### config.mk
export PLATFORM = ihp-sg13g2
export DESIGN_NAME = store_merge_unit
export DESIGN_NICKNAME = d
export VERILOG_FILES = /design/src/rtl/store_merge_unit_pkg.sv /design/src/rtl/store_merge_unit_lane_merge.sv /design/src/rtl/store_merge_unit.sv
export SDC_FILE = /design/constraint.sdc
export NUM_CORES = 1
export LEC_CHECK = 0
export BUFFER_PORTS_ARGS = -buffer_cell sg13g2_buf_2
export CORE_MARGIN = 24
export CORE_UTILIZATION = 48
export DETAILED_ROUTE_END_ITERATION = 16
export PLACE_DENSITY = 0.86
export SLEW_MARGIN = 20
export SYNTH_ARGS = -nofsm -noshare
export SYNTH_HDL_FRONTEND = slang
export SYNTH_SLANG_ARGS = --single-unit
### constraint.sdc
create_clock -name clk -period 1.3 [get_ports clk]
set_input_delay 0.065 -clock clk [delete_from_list [all_inputs] [get_ports clk]]
set_output_delay 0.065 -clock clk [all_outputs]
set_load 0.1 [all_outputs]
### src/rtl/store_merge_unit_pkg.sv
// rtl/store_merge_unit_pkg.sv - shared store op codes, FSM encodings and align mask
// Purpose: definitions shared by the store merge unit, its lane merger and the
//          load data interface (store codes match the load size codes).
// Ports:   none (package).
package store_merge_unit_pkg;

  localparam logic [5:0]  OP_SB = 6'd0;
  localparam logic [5:0]  OP_SH = 6'd1;
  localparam logic [5:0]  OP_SW = 6'd2;

  localparam logic [31:0] WORD_ALIGN_MASK = 32'hFFFF_FFFC;

  typedef enum logic [2:0] {
    ST_IDLE    = 3'd0,
    ST_RD_REQ  = 3'd1,
    ST_RD_WAIT = 3'd2,
    ST_WRITE   = 3'd3,
    ST_ERR     = 3'd4
  } state_t;

  // Illegal ops and misaligned halves/words are rejected without touching memory.
  function automatic logic is_bad_store(input logic [5:0] op, input logic [1:0] addr_lo);
    logic bad;
    case (op)
      OP_SB:   bad = 1'b0;
      OP_SH:   bad = addr_lo[0];
      OP_SW:   bad = (addr_lo != 2'b00);
      default: bad = 1'b1;
    endcase
    return bad;
  endfunction

endpackage

### src/rtl/store_merge_unit_lane_merge.sv
// rtl/store_merge_unit_lane_merge.sv - combinational store lane merger
// Purpose: places store data into the addressed lanes of an existing word.
// Ports:   op       - store op code (SB/SH/SW, others leave word untouched)
//          addr_lo  - byte address bits [1:0]
//          old_word - word currently in memory
//          new_data - register data (low byte/half used for SB/SH)
//          merged   - resulting word
//          be       - lanes replaced
module store_lane_merge
  import store_merge_unit_pkg::*;
(
  input  logic [5:0]  op,
  input  logic [1:0]  addr_lo,
  input  logic [31:0] old_word,
  input  logic [31:0] new_data,
  output logic [31:0] merged,
  output logic [3:0]  be
);

  always_comb begin
    merged = old_word;
    be     = 4'b0000;
    case (op)
      OP_SB: begin
        be = 4'b0001 << addr_lo;
        case (addr_lo)
          2'd0:    merged[7:0]   = new_data[7:0];
          2'd1:    merged[15:8]  = new_data[7:0];
          2'd2:    merged[23:16] = new_data[7:0];
          default: merged[31:24] = new_data[7:0];
        endcase
      end
      OP_SH: begin
        if (addr_lo[1]) begin
          be             = 4'b1100;
          merged[31:16]  = new_data[15:0];
        end else begin
          be             = 4'b0011;
          merged[15:0]   = new_data[15:0];
        end
      end
      OP_SW: begin
        be     = 4'b1111;
        merged = new_data;
      end
      default: ;
    endcase
  end

endmodule

### src/rtl/store_merge_unit.sv
// rtl/store_merge_unit.sv - store request to full-word memory write (read-modify-write for SB/SH)
// Purpose: accepts a store, reads the target word for sub-word stores, merges
//          and writes back a full word; stalls the requester until done.
// Ports:   clk, rst_n                         - clock, async active-low reset
//          st_valid/st_ready/st_op/st_addr/st_data - store request handshake
//          mem_addr, mem_rd_en, mem_rd_data, mem_rd_valid - word read port
//          mem_wr_en, mem_wr_data, mem_wr_be  - word write port
//          st_done, st_err                    - completion / error pulses
module store_merge_unit
  import store_merge_unit_pkg::*;
#(
  parameter int RD_TIMEOUT = 16
) (
  input  logic        clk,
  input  logic        rst_n,
  input  logic        st_valid,
  output logic        st_ready,
  input  logic [5:0]  st_op,
  input  logic [31:0] st_addr,
  input  logic [31:0] st_data,
  output logic [31:0] mem_addr,
  output logic        mem_rd_en,
  input  logic [31:0] mem_rd_data,
  input  logic        mem_rd_valid,
  output logic        mem_wr_en,
  output logic [31:0] mem_wr_data,
  output logic [3:0]  mem_wr_be,
  output logic        st_done,
  output logic        st_err
);

  localparam logic [7:0] TIMEOUT_LAST = 8'(RD_TIMEOUT - 1);

  state_t      state, state_nxt;
  logic [5:0]  op_q;
  logic [31:0] addr_q;
  logic [31:0] data_q;
  logic [31:0] wr_data_q;
  logic [3:0]  wr_be_q;
  logic [7:0]  cnt_q;
  logic [31:0] merged_word;
  logic [3:0]  merged_be;

  store_lane_merge u_merge (
    .op       (op_q),
    .addr_lo  (addr_q[1:0]),
    .old_word (mem_rd_data),
    .new_data (data_q),
    .merged   (merged_word),
    .be       (merged_be)
  );

  always_ff @(posedge clk or negedge rst_n) begin
    if (!rst_n) state <= ST_IDLE;
    else        state <= state_nxt;
  end

  always_comb begin
    state_nxt = state;
    st_ready  = 1'b0;
    mem_rd_en = 1'b0;
    mem_wr_en = 1'b0;
    st_done   = 1'b0;
    st_err    = 1'b0;
    case (state)
      ST_IDLE: begin
        st_ready = 1'b1;
        if (st_valid) begin
          if (is_bad_store(st_op, st_addr[1:0])) state_nxt = ST_ERR;
          else if (st_op == OP_SW)                state_nxt = ST_WRITE;
          else                                    state_nxt = ST_RD_REQ;
        end
      end
      ST_RD_REQ: begin
        mem_rd_en = 1'b1;
        // Zero-latency memories answer in the request cycle.
        state_nxt = mem_rd_valid ? ST_WRITE : ST_RD_WAIT;
      end
      ST_RD_WAIT: begin
        if (mem_rd_valid)               state_nxt = ST_WRITE;
        else if (cnt_q == TIMEOUT_LAST) state_nxt = ST_ERR;
      end
      ST_WRITE: begin
        mem_wr_en = 1'b1;
        st_done   = 1'b1;
        state_nxt = ST_IDLE;
      end
      ST_ERR: begin
        st_done   = 1'b1;
        st_err    = 1'b1;
        state_nxt = ST_IDLE;
      end
      default: state_nxt = ST_IDLE;
    endcase
  end

  // Write data/enables live in their own registers so they hold between writes.
  always_ff @(posedge clk or negedge rst_n) begin
    if (!rst_n) begin
      op_q      <= '0;
      addr_q    <= '0;
      data_q    <= '0;
      wr_data_q <= '0;
      wr_be_q   <= '0;
      cnt_q     <= '0;
    end else begin
      case (state)
        ST_IDLE: begin
          if (st_valid) begin
            op_q   <= st_op;
            addr_q <= st_addr;
            data_q <= st_data;
            if (st_op == OP_SW && st_addr[1:0] == 2'b00) begin
              wr_data_q <= st_data;
              wr_be_q   <= 4'b1111;
            end
          end
        end
        ST_RD_REQ: begin
          cnt_q <= '0;
          if (mem_rd_valid) begin
            wr_data_q <= merged_word;
            wr_be_q   <= merged_be;
          end
        end
        ST_RD_WAIT: begin
          if (mem_rd_valid) begin
            wr_data_q <= merged_word;
            wr_be_q   <= merged_be;
          end else begin
            cnt_q <= cnt_q + 8'd1;
          end
        end
        default: ;
      endcase
    end
  end

  assign mem_addr    = addr_q & WORD_ALIGN_MASK;
  assign mem_wr_data = wr_data_q;
  assign mem_wr_be   = wr_be_q;

endmodule

---- Word level (Yosys, flattened, before mapping) ----
Cells that the tools add are included.
storage, ports and cells
  register bits after elaboration ......... 117
  output and inout bits ................... 73
  logic and storage cells ................. 75
cells by class
  add/subtract/negate cells ............... 1
  equal/unequal tests ..................... 16
  shift operators ......................... 1
  multiplexer cells ....................... 34
  reductions and logical operators ........ 16
operator list
  operator                                       number
  two-way mux 32 bit                             3
  one-hot mux 32 bit (3 select lines)            1
  one-hot mux 32 bit (2 select lines)            1
  two-way mux 8 bit                              5
  two-way mux 16 bit                             2
  two-way mux 4 bit                              4
  one-hot mux 8 bit (2 select lines)             1
  == test 6 x 1 -> 1 bit, second input constant  2
  == test 6 x 2 -> 1 bit, second input constant  2
  logical NOT 6 bit                              2
  two-way mux 3 bit                              4
  one-hot mux 4 bit (3 select lines)             1
  one-hot mux 3 bit (3 select lines)             1
  adder 8 x 1 -> 8 bit, second input constant    1
  == test 8 x 4 -> 1 bit, second input constant  1
  two-way mux 1 bit                              8
  one-hot mux 4 bit (2 select lines)             1
  == test 3 x 2 -> 1 bit, second input constant  2
  != test 2 bit, second input constant           3
  AND reduction 2 bit                            3
  nonzero test 2 bit                             3
  logical NOT 2 bit                              2
  AND reduction 4 bit                            1
  OR reduction 2 bit                             2
  other kinds (12)                               12

---- Longest topological paths before layout ----
Gate-level depths: netlist of the first run.
  depth in word-level cells ............... 7
  depth in mapped cells ................... 12
  depth with buffers taken out ............ 7

---- Hierarchy ----
From an unflattened synthesis of the first run, not the netlist that was laid out.
second synthesis, totals
  cells, all modules ...................... 525
  area, all modules ....................... 10898.2 µm²
modules (own cells, without submodules)
  module            instances  cells each  area an instance (µm²)  seq. area each (µm²)
  store_merge_unit  1          381         9509.3                  5731.7
  store_lane_merge  1          144         1388.9                  0.0

---- Least setup slack after synthesis of the first run ----
Ideal clock, no wire load.
  path kind ............................... register to register
  from .................................... reg state[0]
  to ...................................... reg wr_data_q[30] (netlist: mem_wr_data[30])
  setup time .............................. 0.128 ns
  data arrival time ....................... 1.108 ns
  required time ........................... 1.172 ns
  setup slack ............................. 0.064 ns
  cell stages (with the launch flop) ...... 11
  path through ............................ dfrbpq_1 buf_8 nor2_2 nand2_2 buf_8 inv_4 buf_2 buf_2 a21o_1 a221oi_1 o21ai_1
on the way
  word-level cells in the longest chain between the ends .. 4
  elaborated cells on any way between the ends .. 10
  classes of those cells .................. 5 x eq/ne; 1 x mux; 4 x reduce/logical
ends and longest elaborated chain
  item                                                                           RTL line                 RTL
  start: declaration                                                             store_merge_unit.sv:34   state_t state, state_nxt;
  start signal: assignment                                                       store_merge_unit.sv:55   else state <= state_nxt;
  == test 3 x 2 -> 1 bit / == test 3 x 1 -> 1 bit (equally long branches)        store_merge_unit.sv:107  case (state)
  OR reduction 2 bit (no line)                                                   n/a
  != test 2 x 1 -> 1 bit (no line) / nonzero test 2 bit (equally long branches)  n/a
  AND reduction 4 bit (no line)                                                  n/a
  end signal: assignment                                                         store_merge_unit.sv:114  wr_data_q <= st_data;
  end signal: assignment                                                         store_merge_unit.sv:122  wr_data_q <= merged_word;
  end signal: assignment                                                         store_merge_unit.sv:128  wr_data_q <= merged_word;
  end: declaration                                                               store_merge_unit.sv:38   logic [31:0] wr_data_q;
Parallel ways exist; a longest one is shown, timed or not.
A chain may end at the register's enable or synchronous reset.

==> impl_metrics.csv, run 1 <==
group,metric,value,unit
status,status,"complete, but fails checks",
status,violations,"fanout limit, setup timing",
die,die_y,199.1,µm
yosys,synth_xor_area_share,0.9276,%
hold_path,hold_class,"in2reg",
clock_tree,cts_sinks,117,
grt,grt_pass1_wl,45920,µm
drt,wl_per_cell,35.65,µm
final_layout,multi_input_area,0.004248,mm²
yosys,synth_comb_area_leader,"compound AO/OA/AOI/OAI gates",
flow_run,max_cap_viol_count,0,
worst_setup_path,cp_max_fo,2,
grt,grt_pass1_vias,5775,
worst_setup_path,crit_chain,"buf_1, buf_1, buf_1, buf_1, buf_1, buf_1, buf_1, buf_1, buf_1, buf_1, buf_1, buf_1, buf_1, buf_1, mux2_2",
final_layout,fillers,862,
placement,place.port_buffers,176,
final_layout,syn2layout_area_growth,46.61,%
clock_tree,cts-root-buf,"buf_8",
final_layout,layout.nets,1038,
yosys,synth_compound_area_share,14.24,%
worst_setup_path,r2r-end,"op_q[4]",
sta,finClkSkew,22.52,ps
worst_setup_path,critPathMaxStageDelay,170,ps
worst_setup_path,cp-end-kind,"register",
pwr,ir_worst_vdd,16.52,mV
placement,dpl-instance-area,0.01253,mm²
sta,timing.hold.ws,35.25,ps
yosys,syn-cell-area,0.01095,mm²
placement,gp_congestion,0.5836,
die,core_area,0.02222,mm²
final_layout,most-common-layout-cells,"buf_2 (189), dfrbpq_1 (116), dlygate4sd3_1 (97)",
yosys,syn_inst,573,
worst_setup_path,cp_data_arrival_time,1640,ps
yosys,ys.flop_type,"dfrbpq_1",
worst_setup_path,worstSetupPathType,"reg2reg",
yosys,yosys.area_share.simple,11.53,%
clock_tree,clk_path_buf_depth,3,
clock_tree,worstSkewPairLatency,380,ps
drt,postRouteAntennaNets,0,
sta,fin_ws,-78.59,ps
drt,avgViaCountPerCell,6.527,
drt,drt_iter0_drc,667,
die,die_width,199.1,µm
yosys,ys_seq_area_share,52.33,%
sta,setup_viol,7,
sta,slew_headroom,89.25,%
die,die_area,0.03962,mm²
yosys,ys_warn_count,1,
sta,drv_fanout,1,
clock_tree,htree_num_levels,5,
die,start_util,49.30,%
drt,routed_wl,33540,µm
sta,fin_crit_sh,106.0,%
final_layout,final_cell_area,0.01606,mm²
grt,gr-total-overflow,0,
sta,worst_pin_slew,269.6,ps
yosys,ys_types,38,
grt,grt_start_max_net_pins,17,
sta,rsz0062_at_grt,"true",
die,rows,39,
grt,antenna_found_initial,0,
placement,place_hpwl,21270,µm
worst_setup_path,cp-start-kind,"register",
final_layout,final_layout_size_suffix_gt1_share,30.92,%
clock_tree,tritoncts,"done",
hold_path,min_path_cells,4,
grt,globalRouteTotalUtil,10.52,%
yosys,synth_seq_cells,117,
die,nWellTaps,0,
hold_path,hold_path_end,"mem_wr_data[13]",
drt,vias,6142,
drt,first_pass_iters,5,
pwr,power_density,1307,mW/mm²
worst_setup_path,rr_startpoint,"op_q[4]",
die,pin_count,179,
worst_setup_path,cpMostUsedCell,"buf_1",
sta,drv_slew,0,
final_layout,regArea,0.005734,mm²
sta,fin_crit,1379,ps
clock_tree,cts_buffers,49,
final_layout,mostFrequentLayoutCell,"buf_2",
clock_tree,clk_pin_slew,20,ps
worst_setup_path,rrSetupSlack,-80,ps
sta,timing.fmax,0.7254,GHz
worst_setup_path,critical-path-slowest-cell,"dfrbpq_1",
hold_path,hp-start,"mem_rd_data[13]",
pwr,p_leak,566.2,nW
worst_setup_path,critPathRequiredTime,1560,ps
yosys,syn_area_per_cell,19.12,µm²
worst_setup_path,rr_worst_depth,15,
drt,drt_drc_violations_left,0,
final_layout,antennaDiodeCount,0,
yosys,synth.area.mux_share,11.78,%
sta,hold_viol,0,
-- Yosys cell counts (9+ instances only) --
cell	instances	share of area, %
a21o_1	24	2.8
nand2_1	23	1.5
dfrbpq_1	117	52
a21oi_1	23	1.9
mux2_1	70	12
buf_1	39	2.6
a22oi_1	9	0.89
nor3_1	24	2.0
buf_2	19	1.6
nor3_2	10	1.5
inv_1	31	1.5
nand2b_1	10	0.83
o21ai_1	47	3.9
a221oi_1	33	4.4
nor2_1	25	1.7
-- where the power goes --
group,internal [mW],switching (mW)
Clock,3.67,1.51
Sequential,7.06,0.830
Combinational,2.40,5.52
-- what timing repair did --
action                     4_1_cts  5_1_grt
setup endpoints to repair       21       50
setup buffers                    2       20
hold buffers                    97        0
hold endpoints to repair       105        0
gates resized for setup          7       34
gates cloned                     0        0
pin swaps                        1       30
-- flip-flops by register name (all words and copies together) (netlist names) --
signal / count
state: 3
addr_q: 32
cnt_q: 8
mem_wr_data: 32
data_q: 32
op_q: 6
mem_wr_be: 4
-- metal layers --
metal	global-route usage, %	wire, µm	vias to the layer above
Metal1	-	-	2830
Metal5	0	21	-
Metal2	27.92	17350	2915
Metal3	14.71	12990	393
Metal4	1.059	3180	4
-- layout make-up --
class,instances,share of cell area (%)
Sequential cell,117,35.70
Timing Repair Buffer,381,26.86
Multi-Input combinational cell,348,26.45
Clock buffer,49,9.366
Inverter,33,1.164
Clock inverter,11,0.3728
Tie cell,2,0.09039
-- stage by stage --
stage	std cells	setup WS, ps	util (%)	total power [mW]	setup TNS [ps]
CTS	922	-7.036	70.78	20.51	-12.49
detailed placement	763	-136.0	56.39	15.12	-2901
global route	941	-197.3	72.28	21.66	-1916
floorplan	574	63.75	-	13.52	0
global placement	762	-84.63	56.36	14.98	-1851
finish	941	-78.59	72.28	20.98	-175.1
-- critical path: cells and delay by family (launching register included) --
kind                   cells  cell delay (ps)
buffers and inverters     14             1000
muxes                      1              100
DFF                        1              170
-- worst max-delay path by stage --
| stage | start | depth (start not counted) | endpoint |
|---|---|---|---|
| 6_report | op_q[4] | 15 | op_q[4] |
| 5_1_grt | op_q[4] | 15 | op_q[4] |
| 4_1_cts | op_q[4] | 7 | mem_wr_data[6] |
| 3_5_place_dp | st_op[4] | 7 | mem_wr_data[30] |
| 3_3_place_gp | st_op[4] | 7 | mem_wr_data[18] |
| 2_1_floorplan | state[0] | 10 | mem_wr_data[30] |
-- cells by family after synthesis --
family                 after synthesis
buffers and inverters              107
XOR/XNOR                             7
AO/OA/AOI/OAI                      139
flip-flops                         117
AND/OR/NAND/NOR                    131
multiplexers                        71
other                                1
No activity file was read; power rests on OpenSTA's default activity.
==> run 2, diff against run 1 <==
- SKIP_CTS_REPAIR_TIMING: not set -> 1
==> impl_metrics.csv, run 2 (synthesis gave the netlist of run 1 again) <==
group,metric,value,unit
worst_setup_path,critPathRequiredTime,1550,ps
die,nWellTaps,0,
clock_tree,clk_pin_slew,30,ps
pwr,power,21.03,mW
sta,setup_tns,-249.7,ps
clock_tree,htree_num_levels,5,
sta,fin_ws,-114.6,ps
drt,drt_drc_violations_left,0,
drt,postRouteAntennaNets,0,
die,rows,39,
drt,wl_per_cell,35.91,µm
drt,avgViaCountPerCell,6.508,
final_layout,syn2layout_area_growth,46.75,%
final_layout,antennaDiodeCount,0,
clock_tree,clk_path_buf_depth,3,
drt,first_pass_iters,5,
grt,antenna_found_initial,0,
clock_tree,cts-root-buf,"buf_8",
die,core_area,0.02222,mm²
status,violations,"fanout limit, setup timing",
final_layout,fillers,846,
worst_setup_path,rr_worst_depth,15,
pwr,p_leak,568.4,nW
grt,grt_pass1_wl,39990,µm
hold_path,hold_class,"in2reg",
worst_setup_path,worstSetupPathType,"reg2reg",
status,status,"complete, but fails checks",
hold_path,hold_path_end,"mem_wr_data[10]",
worst_setup_path,cp_data_arrival_time,1660,ps
sta,timing.fmax,0.7069,GHz
clock_tree,cts_buffers,49,
final_layout,final_util,72.34,%
final_layout,layout.nets,1038,
worst_setup_path,rrSetupSlack,-110,ps
sta,drv_slew,0,
drt,vias,6124,
final_layout,mostFrequentLayoutCell,"buf_2",
sta,rsz0062_at_grt,"true",
sta,drv_fanout,1,
die,die_width,199.1,µm
pwr,ir_worst_vdd,13.82,mV
worst_setup_path,cp_max_fo,2,
grt,grt_pass1_vias,5334,
placement,place.port_buffers,176,
hold_path,hp-start,"mem_rd_data[10]",
sta,fin_crit,1415,ps
placement,place_hpwl,21270,µm
clock_tree,cts_sinks,117,
flow_run,max_cap_viol_count,0,
sta,finClkSkew,5.616,ps
grt,globalRouteTotalUtil,9.115,%
sta,fin_crit_sh,108.8,%
die,die_y,199.1,µm
drt,drt_iter0_drc,658,
die,pin_count,179,
hold_path,min_path_cells,4,
grt,gr-total-overflow,0,
sta,hold_viol,0,
clock_tree,tritoncts,"done",
worst_setup_path,rr_startpoint,"op_q[4]",
grt,grt_start_max_net_pins,17,
worst_setup_path,cp-start-kind,"register",
die,start_util,49.30,%
sta,slew_headroom,88.40,%
placement,gp_congestion,0.5836,
drt,routed_wl,33790,µm
die,die_area,0.03962,mm²
sta,worst_pin_slew,290.8,ps
final_layout,final_layout_size_suffix_gt1_share,31.24,%
final_layout,most-common-layout-cells,"buf_2 (190), dfrbpq_1 (116), dlygate4sd3_1 (97)",
worst_setup_path,r2r-end,"op_q[4]",
clock_tree,worstSkewPairLatency,370,ps
sta,setup_viol,8,
pwr,power_density,1308,mW/mm²
worst_setup_path,cp-end-kind,"register",
run 2: layout make-up:
| cell class | count | area [µm²] | share of cell area (%) |
|---|---|---|---|
| timing repair buffer | 381 | 4315 | 26.84 |
| multi-input combinational | 348 | 4260 | 26.50 |
| clock inverter | 11 | 59.88 | 0.3725 |
| tie | 2 | 14.52 | 0.09030 |
| clock buffer | 49 | 1504 | 9.358 |
| inverter | 33 | 186.9 | 1.163 |
| sequential | 117 | 5734 | 35.67 |
run 2: how the worst max path moves through the flow:
stage | slack (ps) | to | startpoint
CTS | -140 | mem_wr_data[30] | op_q[4]
finish | -110 | op_q[4] | op_q[4]
floorplan | 60 | mem_wr_data[30] | state[0]
detailed placement | -140 | mem_wr_data[30] | st_op[4]
global placement | -80 | mem_wr_data[18] | st_op[4]
global route | -200 | op_q[4] | op_q[4]
run 2: worst max-delay path: stages, from the launching register on:
cell and delay [ps]:
dfrbpq_1 170, buf_1 60, buf_1 60, buf_1 70, buf_1 80, buf_1 80, buf_1 80, buf_1 80
buf_1 80, buf_1 70, buf_1 70, buf_1 70, buf_1 60, buf_1 70, buf_1 90, mux2_2 110
run 2: layer usage:
layer / GRT usage (%) / routed length (µm) / vias to the layer above
Metal5: 0 / 112 / -
Metal4: 0.5408 / 2754 / 10
Metal2: 22.89 / 18040 / 2915
Metal1: - / - / 2829
Metal3: 14.05 / 12890 / 370
run 2: stage by stage:
step	instance area, µm²	worst slack, ps	hold slack, ps	cells
floorplan	10960	63.75	162.0	574
global placement	12520	-84.63	253.8	762
detailed placement	12530	-136.0	256.0	763
CTS	14090	-137.2	-132.7	823
global route	16070	-195.7	-3.597	941
finish	16070	-114.6	21.41	941
run 2: where the power goes:
| group | switching, mW | internal (mW) | total, mW |
|---|---|---|---|
| sequential | 0.840 | 7.06 | 7.90 |
| combinational | 5.55 | 2.41 | 7.95 |
| clock | 1.51 | 3.67 | 5.17 |
| total | 7.90 | 13.1 | 21.0 |
==> run 3, diff against run 2 <==
- MAX_ROUTING_LAYER: not set -> Metal4
==> impl_metrics.csv, run 3 (synthesis gave the netlist of run 1 again) <==
group,metric,value,unit
clock_tree,cts-root-buf,"buf_8",
sta,setup_tns,-19.23,ps
pwr,power,20.88,mW
grt,grt_pass1_vias,5353,
sta,finClkSkew,6.115,ps
final_layout,most-common-layout-cells,"buf_2 (185), dfrbpq_1 (116), dlygate4sd3_1 (96)",
status,status,"complete, but fails checks",
sta,drv_fanout,1,
drt,avgViaCountPerCell,6.558,
sta,slew_headroom,87.54,%
clock_tree,clk_path_buf_depth,3,
drt,vias,6073,
placement,dp_slack,-136.0,ps
drt,wl_per_cell,35.75,µm
die,die_width,199.1,µm
placement,place_hpwl,21270,µm
grt,globalRouteTotalUtil,12.65,%
grt,grt_pass1_wl,40100,µm
clock_tree,tritoncts,"done",
final_layout,syn2layout_area_growth,45.57,%
sta,timing.hold.ws,0.2665,ps
worst_setup_path,worstSetupPathType,"reg2reg",
final_layout,final_layout_size_suffix_gt1_share,31.32,%
die,core_area,0.02222,mm²
final_layout,final_util,71.76,%
placement,gp_congestion,0.7302,
pwr,p_leak,569.8,nW
clock_tree,cts_buffers,49,
sta,fin_crit_sh,101.5,%
die,rows,39,
clock_tree,worstSkewPairLatency,370,ps
status,violations,"fanout limit, setup timing",
worst_setup_path,cp-end-kind,"register",
die,die_area,0.03962,mm²
placement,post-place-cells,763,
clock_tree,clk_pin_slew,20,ps
worst_setup_path,cp-start-kind,"register",
final_layout,layout.nets,1023,
drt,postRouteAntennaNets,0,
grt,antenna_found_initial,0,
final_layout,finalNonFillerCells,926,
drt,routed_wl,33100,µm
final_layout,antennaDiodeCount,0,
die,nWellTaps,0,
clock_tree,htree_num_levels,5,
die,start_util,49.30,%
sta,worst_pin_slew,312.4,ps
final_layout,fillers,874,
hold_path,hold_class,"in2reg",
final_layout,final_cell_area,0.01594,mm²
final_layout,multi_input_area,0.004267,mm²
placement,dpl-instance-area,0.01253,mm²
grt,gr-total-overflow,0,
sta,setup_viol,1,
worst_setup_path,critPathRequiredTime,1510,ps
die,die_y,199.1,µm
flow_run,max_cap_viol_count,0,
sta,rsz0062_at_grt,"true",
placement,place.port_buffers,176,
sta,fin_ws,-19.23,ps
die,pin_count,179,
grt,grt_start_max_net_pins,17,
pwr,ir_worst_vdd,14.64,mV
worst_setup_path,cp_data_arrival_time,1530,ps
sta,drv_slew,0,
worst_setup_path,cp_max_fo,8,
sta,timing.fmax,0.7580,GHz
worst_setup_path,rrSetupSlack,-20,ps
clock_tree,cts_sinks,117,
drt,first_pass_iters,5,
sta,fin_crit,1319,ps
pwr,power_density,1310,mW/mm²
drt,drt_iter0_drc,542,
drt,drt_drc_violations_left,0,
final_layout,regArea,0.005734,mm²
final_layout,mostFrequentLayoutCell,"buf_2",
sta,hold_viol,0,
[run 3: cell count changes in the layout (fill, tap and decap cells not counted), sizes merged]
cell,delta
dlygate4sd3,-1
buf,-14
[run 3: routing by layer]
layer | up-vias | routed length, µm | track usage [%]
Metal5 | - | 0 | -
Metal2 | 2860 | 17430 | 23.20
Metal3 | 405 | 12760 | 13.87
Metal4 | 0 | 2911 | 0.5408
Metal1 | 2808 | - | -
[run 3: worst paths after layout]
kind / start / endpoint / cells past startpoint
hold / removal: mem_rd_valid / cnt_q[0] / 3
setup / recovery: op_q[2] / mem_wr_data[5] / 7
setup reg to reg: op_q[2] / mem_wr_data[5] / 7
max in group asynchronous: rst_n / addr_q[31] / 3
hold reg to reg: mem_wr_data[27] / mem_wr_data[27] / 2
min in group asynchronous: rst_n / mem_wr_data[10] / 2
[run 3: critical path, cell delays in order, from the launching register on]
cell and delay, ps:
dfrbpq_2 180, or4_1 270, buf_8 120, a21o_1 150
buf_8 110, nor3_2 120, a21oi_2 50, a221oi_1 160
[run 3: cell type report]
cell class                      count  share of cell area (%)
Clock buffer                       49                   9.433
Clock inverter                     11                  0.3755
Inverter                           33                   1.172
Multi-Input combinational cell    348                   26.76
Sequential cell                   117                   35.96
Tie cell                            2                 0.09103
Timing Repair Buffer              366                   26.21
[run 3: where the power goes]
part	internal, mW	switching (mW)	total [mW]
clock	3.67	1.50	5.17
combinational	2.33	5.49	7.82
sequential	7.06	0.841	7.90
total	13.1	7.83	20.9
